## config.mk

```make
export PLATFORM = ihp-sg13g2
export DESIGN_NAME = axi_cmd_engine
export DESIGN_NICKNAME = d
export VERILOG_FILES = /design/src/rtl/axi_cmd_engine.sv
export SDC_FILE = /design/constraint.sdc
export NUM_CORES = 1
export LEC_CHECK = 0
export BUFFER_PORTS_ARGS = -buffer_cell sg13g2_buf_1
export CAP_MARGIN = 20
export CORE_ASPECT_RATIO = 1.75
export CORE_MARGIN = 17
export CORE_UTILIZATION = 50
export CTS_CLUSTER_SIZE = 4
export DETAILED_ROUTE_END_ITERATION = 7
export PLACE_DENSITY = 0.73
export RECOVER_POWER = 100
export SLEW_MARGIN = 30
export SYNTH_ARGS = -nofsm -noshare
export SYNTH_HDL_FRONTEND = slang
export SYNTH_SLANG_ARGS = --single-unit
```

## constraint.sdc

```tcl
create_clock -name aclk -period 2 [get_ports aclk]
set_input_delay 0 -clock aclk [delete_from_list [all_inputs] [get_ports aclk]]
set_output_delay 0 -clock aclk [all_outputs]
set_load 0.01 [all_outputs]
```

## src/rtl/axi_cmd_engine.sv

```systemverilog
// Byte-stream command engine: parses write/read commands from s_axis, runs one AXI4 burst,
// and returns read data plus a one-byte status packet on m_axis.
module axi_cmd_engine #(
  parameter int unsigned ADDR_WIDTH = 32,
  parameter int unsigned DATA_WIDTH = 32,
  parameter int unsigned MAX_LEN    = 16,
  parameter int unsigned TIMEOUT    = 1024
) (
  input  logic                    aclk,
  input  logic                    areset,
  input  logic [7:0]              s_axis_tdata,
  input  logic                    s_axis_tvalid,
  output logic                    s_axis_tready,
  input  logic                    s_axis_tlast,
  output logic [7:0]              m_axis_tdata,
  output logic                    m_axis_tvalid,
  input  logic                    m_axis_tready,
  output logic                    m_axis_tlast,
  output logic                    m_axi_awvalid,
  input  logic                    m_axi_awready,
  output logic [ADDR_WIDTH-1:0]   m_axi_awaddr,
  output logic [7:0]              m_axi_awlen,
  output logic [2:0]              m_axi_awsize,
  output logic [1:0]              m_axi_awburst,
  output logic                    m_axi_wvalid,
  input  logic                    m_axi_wready,
  output logic [DATA_WIDTH-1:0]   m_axi_wdata,
  output logic [DATA_WIDTH/8-1:0] m_axi_wstrb,
  output logic                    m_axi_wlast,
  input  logic                    m_axi_bvalid,
  output logic                    m_axi_bready,
  input  logic [1:0]              m_axi_bresp,
  output logic                    m_axi_arvalid,
  input  logic                    m_axi_arready,
  output logic [ADDR_WIDTH-1:0]   m_axi_araddr,
  output logic [7:0]              m_axi_arlen,
  output logic [2:0]              m_axi_arsize,
  output logic [1:0]              m_axi_arburst,
  input  logic                    m_axi_rvalid,
  output logic                    m_axi_rready,
  input  logic [DATA_WIDTH-1:0]   m_axi_rdata,
  input  logic [1:0]              m_axi_rresp,
  input  logic                    m_axi_rlast
);

  localparam int unsigned AddrBytes = ADDR_WIDTH / 8;
  localparam int unsigned DataBytes = DATA_WIDTH / 8;
  localparam int unsigned ToWidth   = (TIMEOUT > 1) ? $clog2(TIMEOUT) : 1;

  localparam logic [2:0]         AxSize   = 3'($clog2(DataBytes));
  localparam logic [3:0]         HdrLast  = 4'(AddrBytes + 1);
  localparam logic [3:0]         BeatLast = 4'(DataBytes - 1);
  localparam logic [ToWidth-1:0] ToLast   = ToWidth'(TIMEOUT - 1);

  localparam logic [7:0] OpWrite      = 8'h01;
  localparam logic [7:0] OpRead       = 8'h02;
  localparam logic [7:0] StatBadOp    = 8'hE0;
  localparam logic [7:0] StatTooLong  = 8'hE1;
  localparam logic [7:0] StatTimeout  = 8'hE2;
  localparam logic [7:0] StatShort    = 8'hE3;

  typedef enum logic [3:0] {
    StIdle, StHdr, StAw, StWcol, StWsend, StBwait, StAr, StRwait, StRser, StStat, StDrain
  } state_e;

  state_e                 state_q;
  logic                   run_q;
  logic [7:0]             opcode_q;
  logic [7:0]             len_q;
  logic [ADDR_WIDTH-1:0]  addr_q;
  logic [3:0]             byte_cnt_q;
  logic [7:0]             beat_cnt_q;
  logic                   in_done_q;
  logic                   last_beat_q;
  logic [7:0]             status_q;
  logic [DATA_WIDTH-1:0]  rbuf_q;
  logic [ToWidth-1:0]     to_cnt_q;

  logic s_in, wait_st, hs, timeout_hit, too_long;

  function automatic logic [7:0] worst(input logic [7:0] cur, input logic [1:0] resp);
    return ({6'b0, resp} > cur) ? {6'b0, resp} : cur;
  endfunction

  // run_q keeps tready low for the cycle right after reset is released.
  assign s_axis_tready = run_q && (state_q inside {StIdle, StHdr, StWcol, StDrain});
  assign s_in          = s_axis_tvalid && s_axis_tready;

  assign wait_st = state_q inside {StAw, StWsend, StBwait, StAr, StRwait};
  assign hs      = (state_q == StAw    && m_axi_awready) ||
                   (state_q == StWsend && m_axi_wready)  ||
                   (state_q == StBwait && m_axi_bvalid)  ||
                   (state_q == StAr    && m_axi_arready) ||
                   (state_q == StRwait && m_axi_rvalid);
  assign timeout_hit = (TIMEOUT != 0) && wait_st && !hs && (to_cnt_q == ToLast);
  assign too_long    = ({1'b0, len_q} + 9'd1) > 9'(MAX_LEN);

  assign m_axi_awaddr  = addr_q;
  assign m_axi_araddr  = addr_q;
  assign m_axi_awlen   = len_q;
  assign m_axi_arlen   = len_q;
  assign m_axi_awsize  = AxSize;
  assign m_axi_arsize  = AxSize;
  assign m_axi_awburst = 2'b01;
  assign m_axi_arburst = 2'b01;
  assign m_axi_wstrb   = '1;

  always_ff @(posedge aclk) begin
    if (areset) begin
      state_q       <= StIdle;
      run_q         <= 1'b0;
      opcode_q      <= '0;
      len_q         <= '0;
      addr_q        <= '0;
      byte_cnt_q    <= '0;
      beat_cnt_q    <= '0;
      in_done_q     <= 1'b0;
      last_beat_q   <= 1'b0;
      status_q      <= '0;
      rbuf_q        <= '0;
      to_cnt_q      <= '0;
      m_axis_tdata  <= '0;
      m_axis_tvalid <= 1'b0;
      m_axis_tlast  <= 1'b0;
      m_axi_awvalid <= 1'b0;
      m_axi_wvalid  <= 1'b0;
      m_axi_wdata   <= '0;
      m_axi_wlast   <= 1'b0;
      m_axi_bready  <= 1'b0;
      m_axi_arvalid <= 1'b0;
      m_axi_rready  <= 1'b0;
    end else begin
      run_q    <= 1'b1;
      to_cnt_q <= (wait_st && !hs) ? to_cnt_q + 1'b1 : '0;
      unique case (state_q)
        StIdle: if (s_in) begin
          opcode_q   <= s_axis_tdata;
          byte_cnt_q <= 4'd1;
          beat_cnt_q <= '0;
          status_q   <= '0;
          in_done_q  <= 1'b0;
          if (s_axis_tlast) begin
            status_q <= StatShort;
            state_q  <= StStat;
          end else begin
            state_q <= StHdr;
          end
        end
        StHdr: if (s_in) begin
          byte_cnt_q <= byte_cnt_q + 4'd1;
          if (byte_cnt_q == 4'd1) len_q <= s_axis_tdata;
          else addr_q <= ADDR_WIDTH'({s_axis_tdata, addr_q} >> 8);
          if (byte_cnt_q == HdrLast) begin
            byte_cnt_q <= '0;
            if (opcode_q != OpWrite && opcode_q != OpRead) begin
              status_q <= StatBadOp;
              state_q  <= s_axis_tlast ? StStat : StDrain;
            end else if (too_long) begin
              status_q <= StatTooLong;
              state_q  <= s_axis_tlast ? StStat : StDrain;
            end else if (opcode_q == OpWrite) begin
              if (s_axis_tlast) begin
                status_q <= StatShort;
                state_q  <= StStat;
              end else begin
                m_axi_awvalid <= 1'b1;
                state_q       <= StAw;
              end
            end else begin
              in_done_q     <= s_axis_tlast;
              m_axi_arvalid <= 1'b1;
              state_q       <= StAr;
            end
          end else if (s_axis_tlast) begin
            status_q <= StatShort;
            state_q  <= StStat;
          end
        end
        StAw: if (m_axi_awready) begin
          m_axi_awvalid <= 1'b0;
          state_q       <= StWcol;
        end
        StWcol: if (s_in) begin
          m_axi_wdata <= DATA_WIDTH'({s_axis_tdata, m_axi_wdata} >> 8);
          if (byte_cnt_q == BeatLast) begin
            byte_cnt_q <= '0;
            if (s_axis_tlast && beat_cnt_q != len_q) begin
              status_q <= StatShort;
              state_q  <= StStat;
            end else begin
              in_done_q    <= s_axis_tlast;
              m_axi_wvalid <= 1'b1;
              m_axi_wlast  <= (beat_cnt_q == len_q);
              state_q      <= StWsend;
            end
          end else begin
            byte_cnt_q <= byte_cnt_q + 4'd1;
            if (s_axis_tlast) begin
              status_q <= StatShort;
              state_q  <= StStat;
            end
          end
        end
        StWsend: if (m_axi_wready) begin
          m_axi_wvalid <= 1'b0;
          m_axi_wlast  <= 1'b0;
          if (m_axi_wlast) begin
            m_axi_bready <= 1'b1;
            state_q      <= StBwait;
          end else begin
            beat_cnt_q <= beat_cnt_q + 8'd1;
            state_q    <= StWcol;
          end
        end
        StBwait: if (m_axi_bvalid) begin
          m_axi_bready <= 1'b0;
          status_q     <= worst(status_q, m_axi_bresp);
          state_q      <= in_done_q ? StStat : StDrain;
        end
        StAr: if (m_axi_arready) begin
          m_axi_arvalid <= 1'b0;
          m_axi_rready  <= 1'b1;
          state_q       <= StRwait;
        end
        StRwait: if (m_axi_rvalid) begin
          m_axi_rready  <= 1'b0;
          status_q      <= worst(status_q, m_axi_rresp);
          // An early rlast ends the burst just like the Nth beat would.
          last_beat_q   <= m_axi_rlast || (beat_cnt_q == len_q);
          m_axis_tvalid <= 1'b1;
          m_axis_tdata  <= m_axi_rdata[7:0];
          rbuf_q        <= m_axi_rdata >> 8;
          byte_cnt_q    <= '0;
          state_q       <= StRser;
        end
        StRser: if (m_axis_tvalid && m_axis_tready) begin
          if (byte_cnt_q == BeatLast) begin
            m_axis_tvalid <= 1'b0;
            byte_cnt_q    <= '0;
            if (last_beat_q) begin
              state_q <= in_done_q ? StStat : StDrain;
            end else begin
              beat_cnt_q   <= beat_cnt_q + 8'd1;
              m_axi_rready <= 1'b1;
              state_q      <= StRwait;
            end
          end else begin
            byte_cnt_q   <= byte_cnt_q + 4'd1;
            m_axis_tdata <= rbuf_q[7:0];
            rbuf_q       <= rbuf_q >> 8;
          end
        end
        StStat: begin
          if (!m_axis_tvalid) begin
            m_axis_tvalid <= 1'b1;
            m_axis_tdata  <= status_q;
            m_axis_tlast  <= 1'b1;
          end else if (m_axis_tready) begin
            m_axis_tvalid <= 1'b0;
            m_axis_tlast  <= 1'b0;
            state_q       <= StIdle;
          end
        end
        StDrain: if (s_in && s_axis_tlast) state_q <= StStat;
        default: state_q <= StIdle;
      endcase
      // Abort overrides whatever the wait state decided this cycle.
      if (timeout_hit) begin
        m_axi_awvalid <= 1'b0;
        m_axi_wvalid  <= 1'b0;
        m_axi_bready  <= 1'b0;
        m_axi_arvalid <= 1'b0;
        m_axi_rready  <= 1'b0;
        status_q      <= StatTimeout;
        state_q       <= in_done_q ? StStat : StDrain;
      end
    end
  end

endmodule

```

* After elaboration in Yosys (flattened, before gate mapping) *
Cells that the tools add are included.
W data, S select, Z words.

cells by class
  reduce and logical (&&, ||, !) cells = 56
  muxes and demuxes = 122
  add/subtract/negate cells = 4
  eq/ne operators = 64
  $lt $le $gt $ge = 3
  bitwise gates (word level) = 2

operators with widths
  cell                  number
  $mux W8               26
  $mux W4               31
  $mux W32              3
  $pmux W32 S2          1
  $pmux W8 S3           2
  $mux W1               45
  $pmux W4 S11          1
  $ne A2 B2 Y1 const B  20
  $pmux W8 S5           1
  $ne A3 B3 Y1 const B  12
  $reduce_and A10 Y1    3
  $eq A4 B3 Y1 const B  5
  $pmux W4 S5           1
  $gt A2 B8 Y1          2
  $reduce_bool A5 Y1    3
  $reduce_and A7 Y1     2
  $logic_and A1 B1 Y1   13
  $reduce_and A13 Y1    1
  $eq A4 B2 Y1 const B  3
  $eq A4 B4 Y1 const B  3
  $ne A2 B1 Y1 const B  6
  $ne A3 B2 Y1 const B  4
  $reduce_and A4 Y1     3
  $reduce_and A6 Y1     2
  32 further kinds      58

word-level totals
  bits of input ports = 55
  output and inout port bits = 143
  logic and storage cells = 274
  register bits = 165

* Logic depth before layout (Yosys ltp) *
Gate-level depths: netlist of the first run.

  word-level depth = 11
  gate-level depth with buffers = 11
  depth with buffers taken out = 7

* Worst setup path before layout of the first run *
No wires, ideal clock.

  path type = register to register
  from = register m_axis_tvalid
  to = register beat_cnt_q[7]
  slack = 336 ps
  setup time = 128 ps
  buffers on the path = 2
  cell stages (with the launch flop) = 10
  clock period less this slack = 1,664 ps
  arrival time = 1,535 ps
  required time = 1,872 ps
  cell sequence = dfrbpq_1 > and2_1 > buf_2 > nand4_1 > a221oi_1 > and4_1 > buf_8 > nand4_1 > or4_1 > a21oi_2

on the way
  cells in the longest elaborated chain, start to end = 3

RTL lines
  item                         RTL line  text
  from (decl)                  16        output logic m_axis_tvalid,
  from (signal assigned)       123       m_axis_tvalid <= 1'b0;
  from (signal assigned)       230       m_axis_tvalid <= 1'b1;
  from (signal assigned)       238       m_axis_tvalid <= 1'b0;
  $logic_and A1 B1 Y1          236       StRser: if (m_axis_tvalid && m_axis_tready) begin
  $ne A2 B2 Y1 (no line)       --
  $reduce_and A7 Y1 (no line)  --
  to (signal assigned)         211       beat_cnt_q <= beat_cnt_q + 8'd1;
  to (signal assigned)         243       beat_cnt_q <= beat_cnt_q + 8'd1;
  to (decl)                    72        logic [7:0] beat_cnt_q;

Every way passes these cells.
A chain may end at the register's enable or synchronous reset.

* Worst setup path after layout of the first run *
  from = register state_q[1]
  to = register m_axi_bready

on the way
  cells in the longest elaborated chain, start to end = 10
  elaborated cells between the ends (all ways) = 25
  those cells by class = eq/ne: 8; mux: 1; reduce/logical: 16

RTL lines
  item                                                 RTL line  text
  from (decl)                                          66        state_e state_q;
  from (signal assigned)                               110       state_q <= StIdle;
  from (signal assigned)                               144       state_q <= StStat;
  from (signal assigned)                               146       state_q <= StHdr;
  $eq A4 B2 Y1 / $eq A4 B3 Y1 (equally long branches)  --
  $logic_and A1 B1 Y1, on equally long branches        90, 91
  $logic_or A1 B1 Y1                                   90        assign hs = (state_q == StAw && m_axi_awready) ||
  $logic_or A1 B1 Y1                                   91        (state_q == StWsend && m_axi_wready) ||
  $logic_or A1 B1 Y1                                   92        (state_q == StBwait && m_axi_bvalid) ||
  $logic_or A1 B1 Y1                                   93        (state_q == StAr && m_axi_arready) ||
  $logic_not A1 Y1                                     95        assign timeout_hit = (TIMEOUT != 0) && wait_st && !hs && (to_cnt_q == ToLast);
  $logic_and A1 B1 Y1 (2 in series)                    95
  $reduce_or A2 Y1 (no line)                           --
  to (signal assigned)                                 129       m_axi_bready <= 1'b0;
  to (signal assigned)                                 208       m_axi_bready <= 1'b1;
  to (signal assigned)                                 216       m_axi_bready <= 1'b0;
  to (decl)                                            31        output logic m_axi_bready,

Several ways; a longest one is shown, not always the timed one.

==> flow_summary.ini, run 1 <==
[run_status]
status = finished, violations left
violations = fanout limit

[die]
dieHeight_um = 265
coreArea_mm2 = 0.0297
die_area_mm2 = 0.0439
rows = 60
dieWidth_um = 166
initial_utilization_pct = 51.1
nWellTaps = 0
io_pins = 198

[timing]
drv_fanout = 1
holdWs_ns = 0.0255
final.setup.tns_ns = 0
max_freq_mhz = 522
rsz0062_at_grt = false
worst_pin_slew_ns = 0.582
slew_violations = 0
hold_viol_final = 0
fin_crit_ns = 1.92
timing.final.crit_share_pct = 95.8
setup_viol = 0
max-slew-margin-rel_pct = 76.8
skew_ns = 0.00976

[power_and_ir_drop]
vdd_drop_max_uv = 8320
power.leakage_nw = 742
pwr_density_cell_mw_per_mm2 = 478
p_total_w = 0.00942

[worst_setup_path]
worstPathRequired_ns = 2.25
cp-end-kind = flop
critPathLaunchType = flop
crit_arrival_ns = 2.16
criticalPathCategory = flop to flop
crit_path_max_fanout = 8

[clocking]
clk_latency_ns = 0.37
cts_root_buf = buf_8
clk_path_buf_depth = 3
cts_buffers = 49
clkSinkCount = 157
cts_setup_buffers = 0
path_clk_slew_ns = 0.03
cts_max_level = 5
cts_tree = built

[yosys]
ys_seq_elements = 157
synth_ff_type = dfrbpq_1
syn_inst = 991
synth_warnings = 1
syn_area_mm2 = 0.0152
yosysUniqueCellTypes = 36
ys_seq_area_share_pct = 50.6
avgSynthCellArea_um2 = 15.3

[placement]
dpl.cell_count = 1306
dp_hpwl_um = 27500
place.gp.congestion = 0.573
dpl-instance-area_mm2 = 0.0174
port-buffer-count = 183

[final_layout]
fillers = 1476
synthToLayoutAreaGrowth_pct = 29.8
fin_area_mm2 = 0.0197
layout.nets = 1458
layoutNonFillerInstCount = 1404
drive_above_1_share_pct = 4.56
n_antenna_cell = 0

[routing]
drt_first_pass_iters = 4
drc = 0
wl_metal4_um = 2090
wl_per_cell_um = 25.3
routed_wl_um = 35600
drt_iter0_drc = 535
dr_wl_metal3_um = 14200
num_vias = 7865
wirelength_metal2_um = 19200
ant_nets = 0
vias_per_cell = 5.60

[grt]
grt_pass1_vias = 7799
grt_use_total_pct = 11.0
grt_max_degree = 17
antenna_found_initial = 0
overflow = 0
grt_pass1_wl_um = 54900

[min_path]
worstHoldPathType = input pin to flop

[job]
cap_violations = 0
## synthesized netlist by cell type, types with 3 or more instances
cell type | count | area [µm²]
nand2_1 | 195 | 1420
dfrbpq_1 | 157 | 7690
a21oi_1 | 111 | 1010
buf_1 | 110 | 798
nor2_1 | 93 | 675
o21ai_1 | 44 | 399
nor3_1 | 42 | 381
mux2_1 | 37 | 671
and2_1 | 34 | 308
nand3_1 | 25 | 227
xor2_1 | 18 | 261
inv_1 | 16 | 87.1
nor2b_1 | 11 | 99.8
buf_2 | 10 | 90.7
a221oi_1 | 9 | 131
a22oi_1 | 9 | 97.6
nand2b_1 | 9 | 81.6
or2_1 | 8 | 72.6
xnor2_1 | 8 | 116
and4_1 | 7 | 102
nand4_1 | 7 | 76.2
a21o_1 | 6 | 76.2
nor4_1 | 6 | 65.3
and3_1 | 3 | 38.1
or4_1 | 3 | 43.5
## worst paths after layout
path,from,to,cells after the start,slack (ns)
worst max-delay path,state_q[1],m_axi_bready,8,0.08
worst min-delay path,m_axi_arready,m_axi_arvalid,4,0.03
worst max register to register,state_q[1],m_axi_bready,8,0.08
worst min register to register,status_q[4],status_q[4],1,0.29
## logic make-up after synthesis
group                     share of synthesized area, %
muxes                                             4.42
buffers and inverters                             6.83
DFF                                               50.6
xor gates and xnor gates                          2.48
other                                           0.0956
and+or+nand+nor                                   24.2
AOI/OAI and AO/OA                                 11.4
## worst max-delay path, cell delays in order (launching register included)
cell and delay (ns):
dfrbpq_1 0.26, buf_1 0.19, nand2b_1 0.11, nand4_1 0.18
o21ai_1 0.13, nand4_1 0.27, nand2_2 0.21, a21oi_1 0.06
dlygate4sd3_1 0.38
## registers in the layout, indices dropped and copies added, names as in the netlist, 4 cells and up
register      count
m_axi_araddr     32
m_axi_wdata      32
rbuf_q           24
to_cnt_q         10
beat_cnt_q        8
m_axi_arlen       8
m_axis_tdata      8
opcode_q          8
status_q          8
byte_cnt_q        4
state_q           4
## power breakdown
group	total [W]	switching, W	internal, W
sequential	0.00453	0.0000849	0.00445
clock	0.00345	0.00108	0.00237
combinational	0.00143	0.000877	0.000554
## layer usage
metal / track usage, % / vias to the layer above / part of all wire [%]
Metal3: 14.9 / 285 / 40
Metal1: - / 4050 / -
Metal4: 0.755 / 2 / 5.9
Metal2: 30.6 / 3528 / 54
Metal5: 0 / - / 0.076
## cell usage in the layout (no fill, tap or decap), drive strengths merged, types with 7 or more instances in the layout
master,synthesis,layout
and4,7,7
o21ai,44,44
nand2,195,195
and2,35,35
nor2b,11,11
dfrbpq,157,157
nand2b,9,9
buf,122,317
mux2,37,37
nor2,94,94
a22oi,9,9
dlygate4sd3,0,46
xnor2,8,8
nand3,25,25
inv,18,21
xor2,18,18
or2,8,8
a221oi,9,9
tiehi,1,165
nor4,7,7
nor3,43,43
nand4,7,7
a21oi,112,112
## through the flow
stage | utilization (%) | setup slack, ns
3_3_place_gp | 58.7 | 0.230
6_report | 66.3 | 0.0843
4_1_cts | 66.3 | 0.0795
5_1_grt | 66.3 | 0.00638
3_5_place_dp | 58.7 | 0.216
2_1_floorplan | - | 0.336
## what timing repair did
| item | 4_1_cts | 5_1_grt |
|---|---|---|
| resized for setup | 0 | 3 |
| endpoints found under the hold margin | 69 | 0 |
| setup endpoints to repair | 0 | 2 |
| hold buffers | 46 | 0 |
## layout make-up
| class | count | area, µm² | share of cell area, % |
|---|---|---|---|
| clock buffer | 49 | 1500 | 7.63 |
| inverter | 18 | 102 | 0.515 |
| timing repair buffer | 314 | 2710 | 13.7 |
| sequential | 157 | 7690 | 39.0 |
| multi-input combinational | 692 | 6450 | 32.7 |
| tie | 171 | 1240 | 6.30 |
| clock inverter | 3 | 16.3 | 0.0828 |
No activity file was read; power rests on OpenSTA's default activity.
==> inputs of run 2 (changes only) <==
==> constraint.sdc (replaced) <==
create_clock -name aclk -period 2.2 [get_ports aclk]
set_input_delay 0 -clock aclk [delete_from_list [all_inputs] [get_ports aclk]]
set_output_delay 0 -clock aclk [all_outputs]
set_load 0.01 [all_outputs]
==> flow_summary.ini, run 2 (synthesis results as in run 1) <==
[worst_setup_path]
crit_arrival_ns = 2.27
criticalPathCategory = flop to flop
critPathLaunchType = flop
rr_startpoint = state_q[1]
worstSetupEndpoint = m_axi_bready
r2r_cells = 8
crit_chain = buf_1 -> inv_2 -> mux2_1 -> o21ai_1 -> nand4_1 -> nand2_1 -> a21oi_1 -> dlygate4sd3_1
cp-end-kind = flop
reg2reg_to = m_axi_bready
crit_slowest_cell = dlygate4sd3_1
worstPathRequired_ns = 2.45
cp_slowest_stage_delay_ns = 0.39
crit_path_max_fanout = 8
r2r_slack_ns = 0.18
crit_start = state_q[1]

[grt]
use_metal4_pct = 0.850
grt_pass1_vias = 7870
antenna_found_initial = 0
grt.busiest_layer = Metal2
metal2_usage_pct = 30.0
grt_pass1_wl_um = 54900
overflow = 0
grt_max_degree = 17
grt_use_total_pct = 10.9
grt_use_metal3_pct = 14.9

[clocking]
cts_setup_buffers = 0
cts_buffers = 49
cts_root_buf = buf_8
clkSinkCount = 157
cts_tree = built
clk_latency_ns = 0.37
cts_max_level = 5
path_clk_slew_ns = 0.03
clk_path_buf_depth = 3

[die]
nWellTaps = 0
io_pins = 198
die_area_mm2 = 0.0439
coreArea_mm2 = 0.0297
rows = 60
dieHeight_um = 265
dieWidth_um = 166
initial_utilization_pct = 51.1

[routing]
dr_wl_metal3_um = 14200
num_vias = 7864
drt_iter0_drc = 388
drt_first_pass_iters = 5
ant_nets = 0
wirelength_metal2_um = 19000
wl_per_cell_um = 25.1
vias_per_cell = 5.61
drc = 0
wl_metal4_um = 2000
routed_wl_um = 35200

[final_layout]
layout_common_cells = buf_1, nand2_1, tiehi
fin_area_mm2 = 0.0197
n_antenna_cell = 0
drive_above_1_share_pct = 3.92
layout.nets = 1456
final_common_cell = buf_1
synthToLayoutAreaGrowth_pct = 29.7

[timing]
hold_viol_final = 0
final.setup.tns_ns = 0
setup_viol = 0
slew_violations = 0
worst_pin_slew_ns = 0.548
fin_crit_ns = 2.02
timing.final.crit_share_pct = 91.8
rsz0062_at_grt = false
holdWs_ns = 0.0390
drv_fanout = 1
max-slew-margin-rel_pct = 78.2
skew_ns = 0.0116
max_freq_mhz = 495

[power_and_ir_drop]
vdd_drop_max_uv = 10400
power.leakage_nw = 741
p_total_w = 0.00854
pwr_density_cell_mw_per_mm2 = 434

[placement]
port-buffer-count = 183
dpl-instance-area_mm2 = 0.0174
dp_hpwl_um = 26900
place.gp.congestion = 0.575

[min_path]
worstHoldPathType = input pin to flop

[run_status]
violations = fanout limit
status = finished, violations left

[job]
cap_violations = 0
==> run 2: through the flow <==
step / cells / util (%) / setup slack, ns
after detailed placement: 1301 / 58.5 / 0.307
after global routing: 1402 / 66.3 / 0.0466
final: 1402 / 66.3 / 0.180
after floorplan: 1160 / - / 0.536
after global placement: 1301 / 58.5 / 0.333
after CTS: 1402 / 66.3 / 0.211
==> run 2: worst min-delay path by stage <==
stage,slack (ns),start,cells after the start,endpoint
floorplan,0.11,s_axis_tdata[0],2,m_axi_araddr[24]
global route,0.009,m_axi_rdata[5],5,m_axis_tdata[5]
finish,0.04,m_axi_rdata[5],5,m_axis_tdata[5]
detailed placement,0.18,m_axi_rdata[25],3,rbuf_q[17]
CTS,0.01,m_axi_rdata[5],5,m_axis_tdata[5]
global placement,0.18,m_axi_rdata[29],3,rbuf_q[21]
==> run 2: area by class of cell <==
cell class / instances / area, µm²
fillers: 1482 / 10000
flip-flops and latches: 157 / 7690
multi-input cells: 692 / 6430
repair buffers: 312 / 2710
clock buffers: 49 / 1500
tie cells: 171 / 1240
inverters: 18 / 102
clock inverters: 3 / 16.3
==> run 2: worst max-delay path: cells and delay by family (launching register included) <==
family / cells / cell delay (ns)
flops: 1 / 0.25
simple gates: 2 / 0.63
buf+inv: 3 / 0.66
compound gates: 2 / 0.23
mux: 1 / 0.13
==> run 2: where the power goes <==
group,switching [W],total [W],internal (W)
registers,0.0000757,0.00412,0.00404
logic,0.000790,0.00129,0.000497
clock network,0.000980,0.00314,0.00216
total,0.00185,0.00854,0.00670
==> run 2: timing repair <==
action / in CTS / in global routing
hold buffers: 49 / 0
resized for setup: 0 / 0
endpoints found under the hold margin: 69 / 0
==> run 2: routing by layer <==
| layer | up-vias | share of wire [%] |
|---|---|---|
| Metal1 | 4041 | - |
| Metal2 | 3561 | 54 |
| Metal3 | 258 | 40 |
| Metal4 | 4 | 5.7 |
| Metal5 | - | 0.0057 |
==> inputs of run 3 (changes only) <==
--- a/config.mk
+++ b/config.mk
@@ -14,6 +14,7 @@
 export DETAILED_ROUTE_END_ITERATION = 7
 export PLACE_DENSITY = 0.73
 export RECOVER_POWER = 100
+export SETUP_SLACK_MARGIN = 0.3
 export SLEW_MARGIN = 30
 export SYNTH_ARGS = -nofsm -noshare
 export SYNTH_HDL_FRONTEND = slang
==> flow_summary.ini, run 3 (synthesis results as in run 1) <==
[run_status]
status = finished, violations left
violations = fanout limit

[worst_setup_path]
crit_slowest_cell = dfrbpq_1
cp.buffers_inverters = 2
cp_slowest_stage_delay_ns = 0.25
criticalPathCategory = flop to flop
r2r_slack_ns = 0.36
crit_chain = nor2b_1 -> xnor2_1 -> nor3_2 -> nand2_1 -> nor2b_2 -> buf_1 -> buf_2 -> nand2_1 -> a21oi_1
path_delay_family = simple AND/OR/NAND/NOR gates
crit_arrival_ns = 2.07
reg2reg_to = m_axi_araddr[3]
critPathLaunchType = flop
crit_path_max_fanout = 7
cp-end-kind = flop
r2r_cells = 9
cpMostUsedCell = nand2_1
worstPathRequired_ns = 2.43
rr_startpoint = state_q[1]

[clocking]
cts_tree = built
clk_latency_ns = 0.37
cts_max_level = 5
cts_root_buf = buf_8
path_clk_slew_ns = 0.03
cts_buffers = 49
clkSinkCount = 157
clk_path_buf_depth = 3

[timing]
drv_fanout = 1
worst_pin_slew_ns = 0.556
setup_viol = 0
final.setup.tns_ns = 0
skew_ns = 0.0136
holdWs_ns = 0.0270
max-slew-margin-rel_pct = 77.8
timing.final.crit_share_pct = 83.7
rsz0062_at_grt = false
hold_viol_final = 0
fin_crit_ns = 1.84
slew_violations = 0
max_freq_mhz = 543

[routing]
wl_metal4_um = 2120
dr_wl_metal3_um = 14200
routed_wl_um = 35200
num_vias = 7849
drt_first_pass_iters = 5
vias_per_cell = 5.61
wirelength_metal2_um = 19000
drt_iter0_drc = 384
drc = 0
wl_per_cell_um = 25.2
ant_nets = 0

[final_layout]
final_common_cell = buf_1
n_antenna_cell = 0
drive_above_1_share_pct = 4.14
layout.nets = 1454
fin_util_pct = 66.2
synthToLayoutAreaGrowth_pct = 29.5
layout_common_cells = buf_1, nand2_1, tiehi

[die]
io_pins = 198
coreArea_mm2 = 0.0297
die_area_mm2 = 0.0439
rows = 60
initial_utilization_pct = 51.1
dieWidth_um = 166
nWellTaps = 0
dieHeight_um = 265

[placement]
dp_hpwl_um = 26900
port-buffer-count = 183
place.gp.congestion = 0.575

[power_and_ir_drop]
clockPowerShare_pct = 36.7
vdd_drop_max_uv = 7490
p_int_w = 0.00670
switching_share_pct = 21.6
seq_power_share_pct = 48.1
pwr_density_cell_mw_per_mm2 = 435
p_comb_share_pct = 15.1
power.leakage_nw = 742
p_switching_w = 0.00185

[min_path]
whs_endpoint = m_axis_tdata[5]
holdPathStages = 5
min-delay-start = m_axi_rdata[5]
worstHoldPathType = input pin to flop

[grt]
grt_max_degree = 17
overflow = 0
antenna_found_initial = 0
grt_pass1_wl_um = 54900
grt_pass1_vias = 7883
grt_use_total_pct = 10.9

[job]
cap_violations = 0
run 3: cell types whose count changed in the layout (fill, tap and decap cells not counted), sizes merged:
cell,delta
dlygate4sd3,-3
buf,+1
run 3: worst max-delay path by stage:
stage | start | end | cells after the start
finish | state_q[1] | m_axi_araddr[3] | 9
floorplan | m_axis_tvalid | beat_cnt_q[7] | 9
detailed placement | state_q[3] | status_q[3] | 8
CTS | state_q[1] | m_axi_araddr[3] | 9
global route | state_q[1] | m_axi_araddr[3] | 9
global placement | state_q[3] | status_q[2] | 8
run 3: power groups by stage:
stage	logic (W)	clock network [W]	registers, W
2_1_floorplan	0.000893	0	0.00411
3_3_place_gp	0.00120	0	0.00414
3_5_place_dp	0.00121	0	0.00415
4_1_cts	0.00127	0.00316	0.00412
5_1_grt	0.00142	0.00330	0.00413
6_report	0.00129	0.00314	0.00412
run 3: metrics by stage:
stage          instances  total power [W]  setup slack [ns]  instance area, µm²
3_3_place_gp        1301          0.00535             0.333               17400
5_1_grt             1400          0.00885             0.186               19700
3_5_place_dp        1301          0.00536             0.307               17400
4_1_cts             1399          0.00855             0.403               19700
2_1_floorplan       1160          0.00501             0.536               16400
6_report            1400          0.00855             0.358               19700
run 3: layout make-up:
class | count | area [µm²]
inverter | 18 | 99.8
clock inverter | 3 | 16.3
multi-input combinational | 692 | 6450
timing repair buffer | 310 | 2670
clock buffer | 49 | 1500
fill | 1486 | 10100
sequential | 157 | 7690
tie | 171 | 1240
run 3: repair_timing:
action                     4_1_cts  5_1_grt
hold endpoints to repair        69        0
resized for setup                2        2
pin swaps                        0        2
hold buffers                    46        0
setup endpoints to repair        4       18
setup buffers                    0        1
run 3: worst min-delay path: stages:
cell and delay (ns):
buf_1 0.05, nand2_1 0.04, o21ai_1 0.06, mux2_1 0.13, and2_1 0.08
run 3: layer usage:
| layer | GRT usage [%] | share of wire, % | vias to the layer above |
|---|---|---|---|
| Metal3 | 14.9 | 40 | 260 |
| Metal5 | 0 | 0.014 | - |
| Metal2 | 29.9 | 54 | 3549 |
| Metal4 | 0.976 | 6.0 | 4 |
| Metal1 | - | - | 4036 |
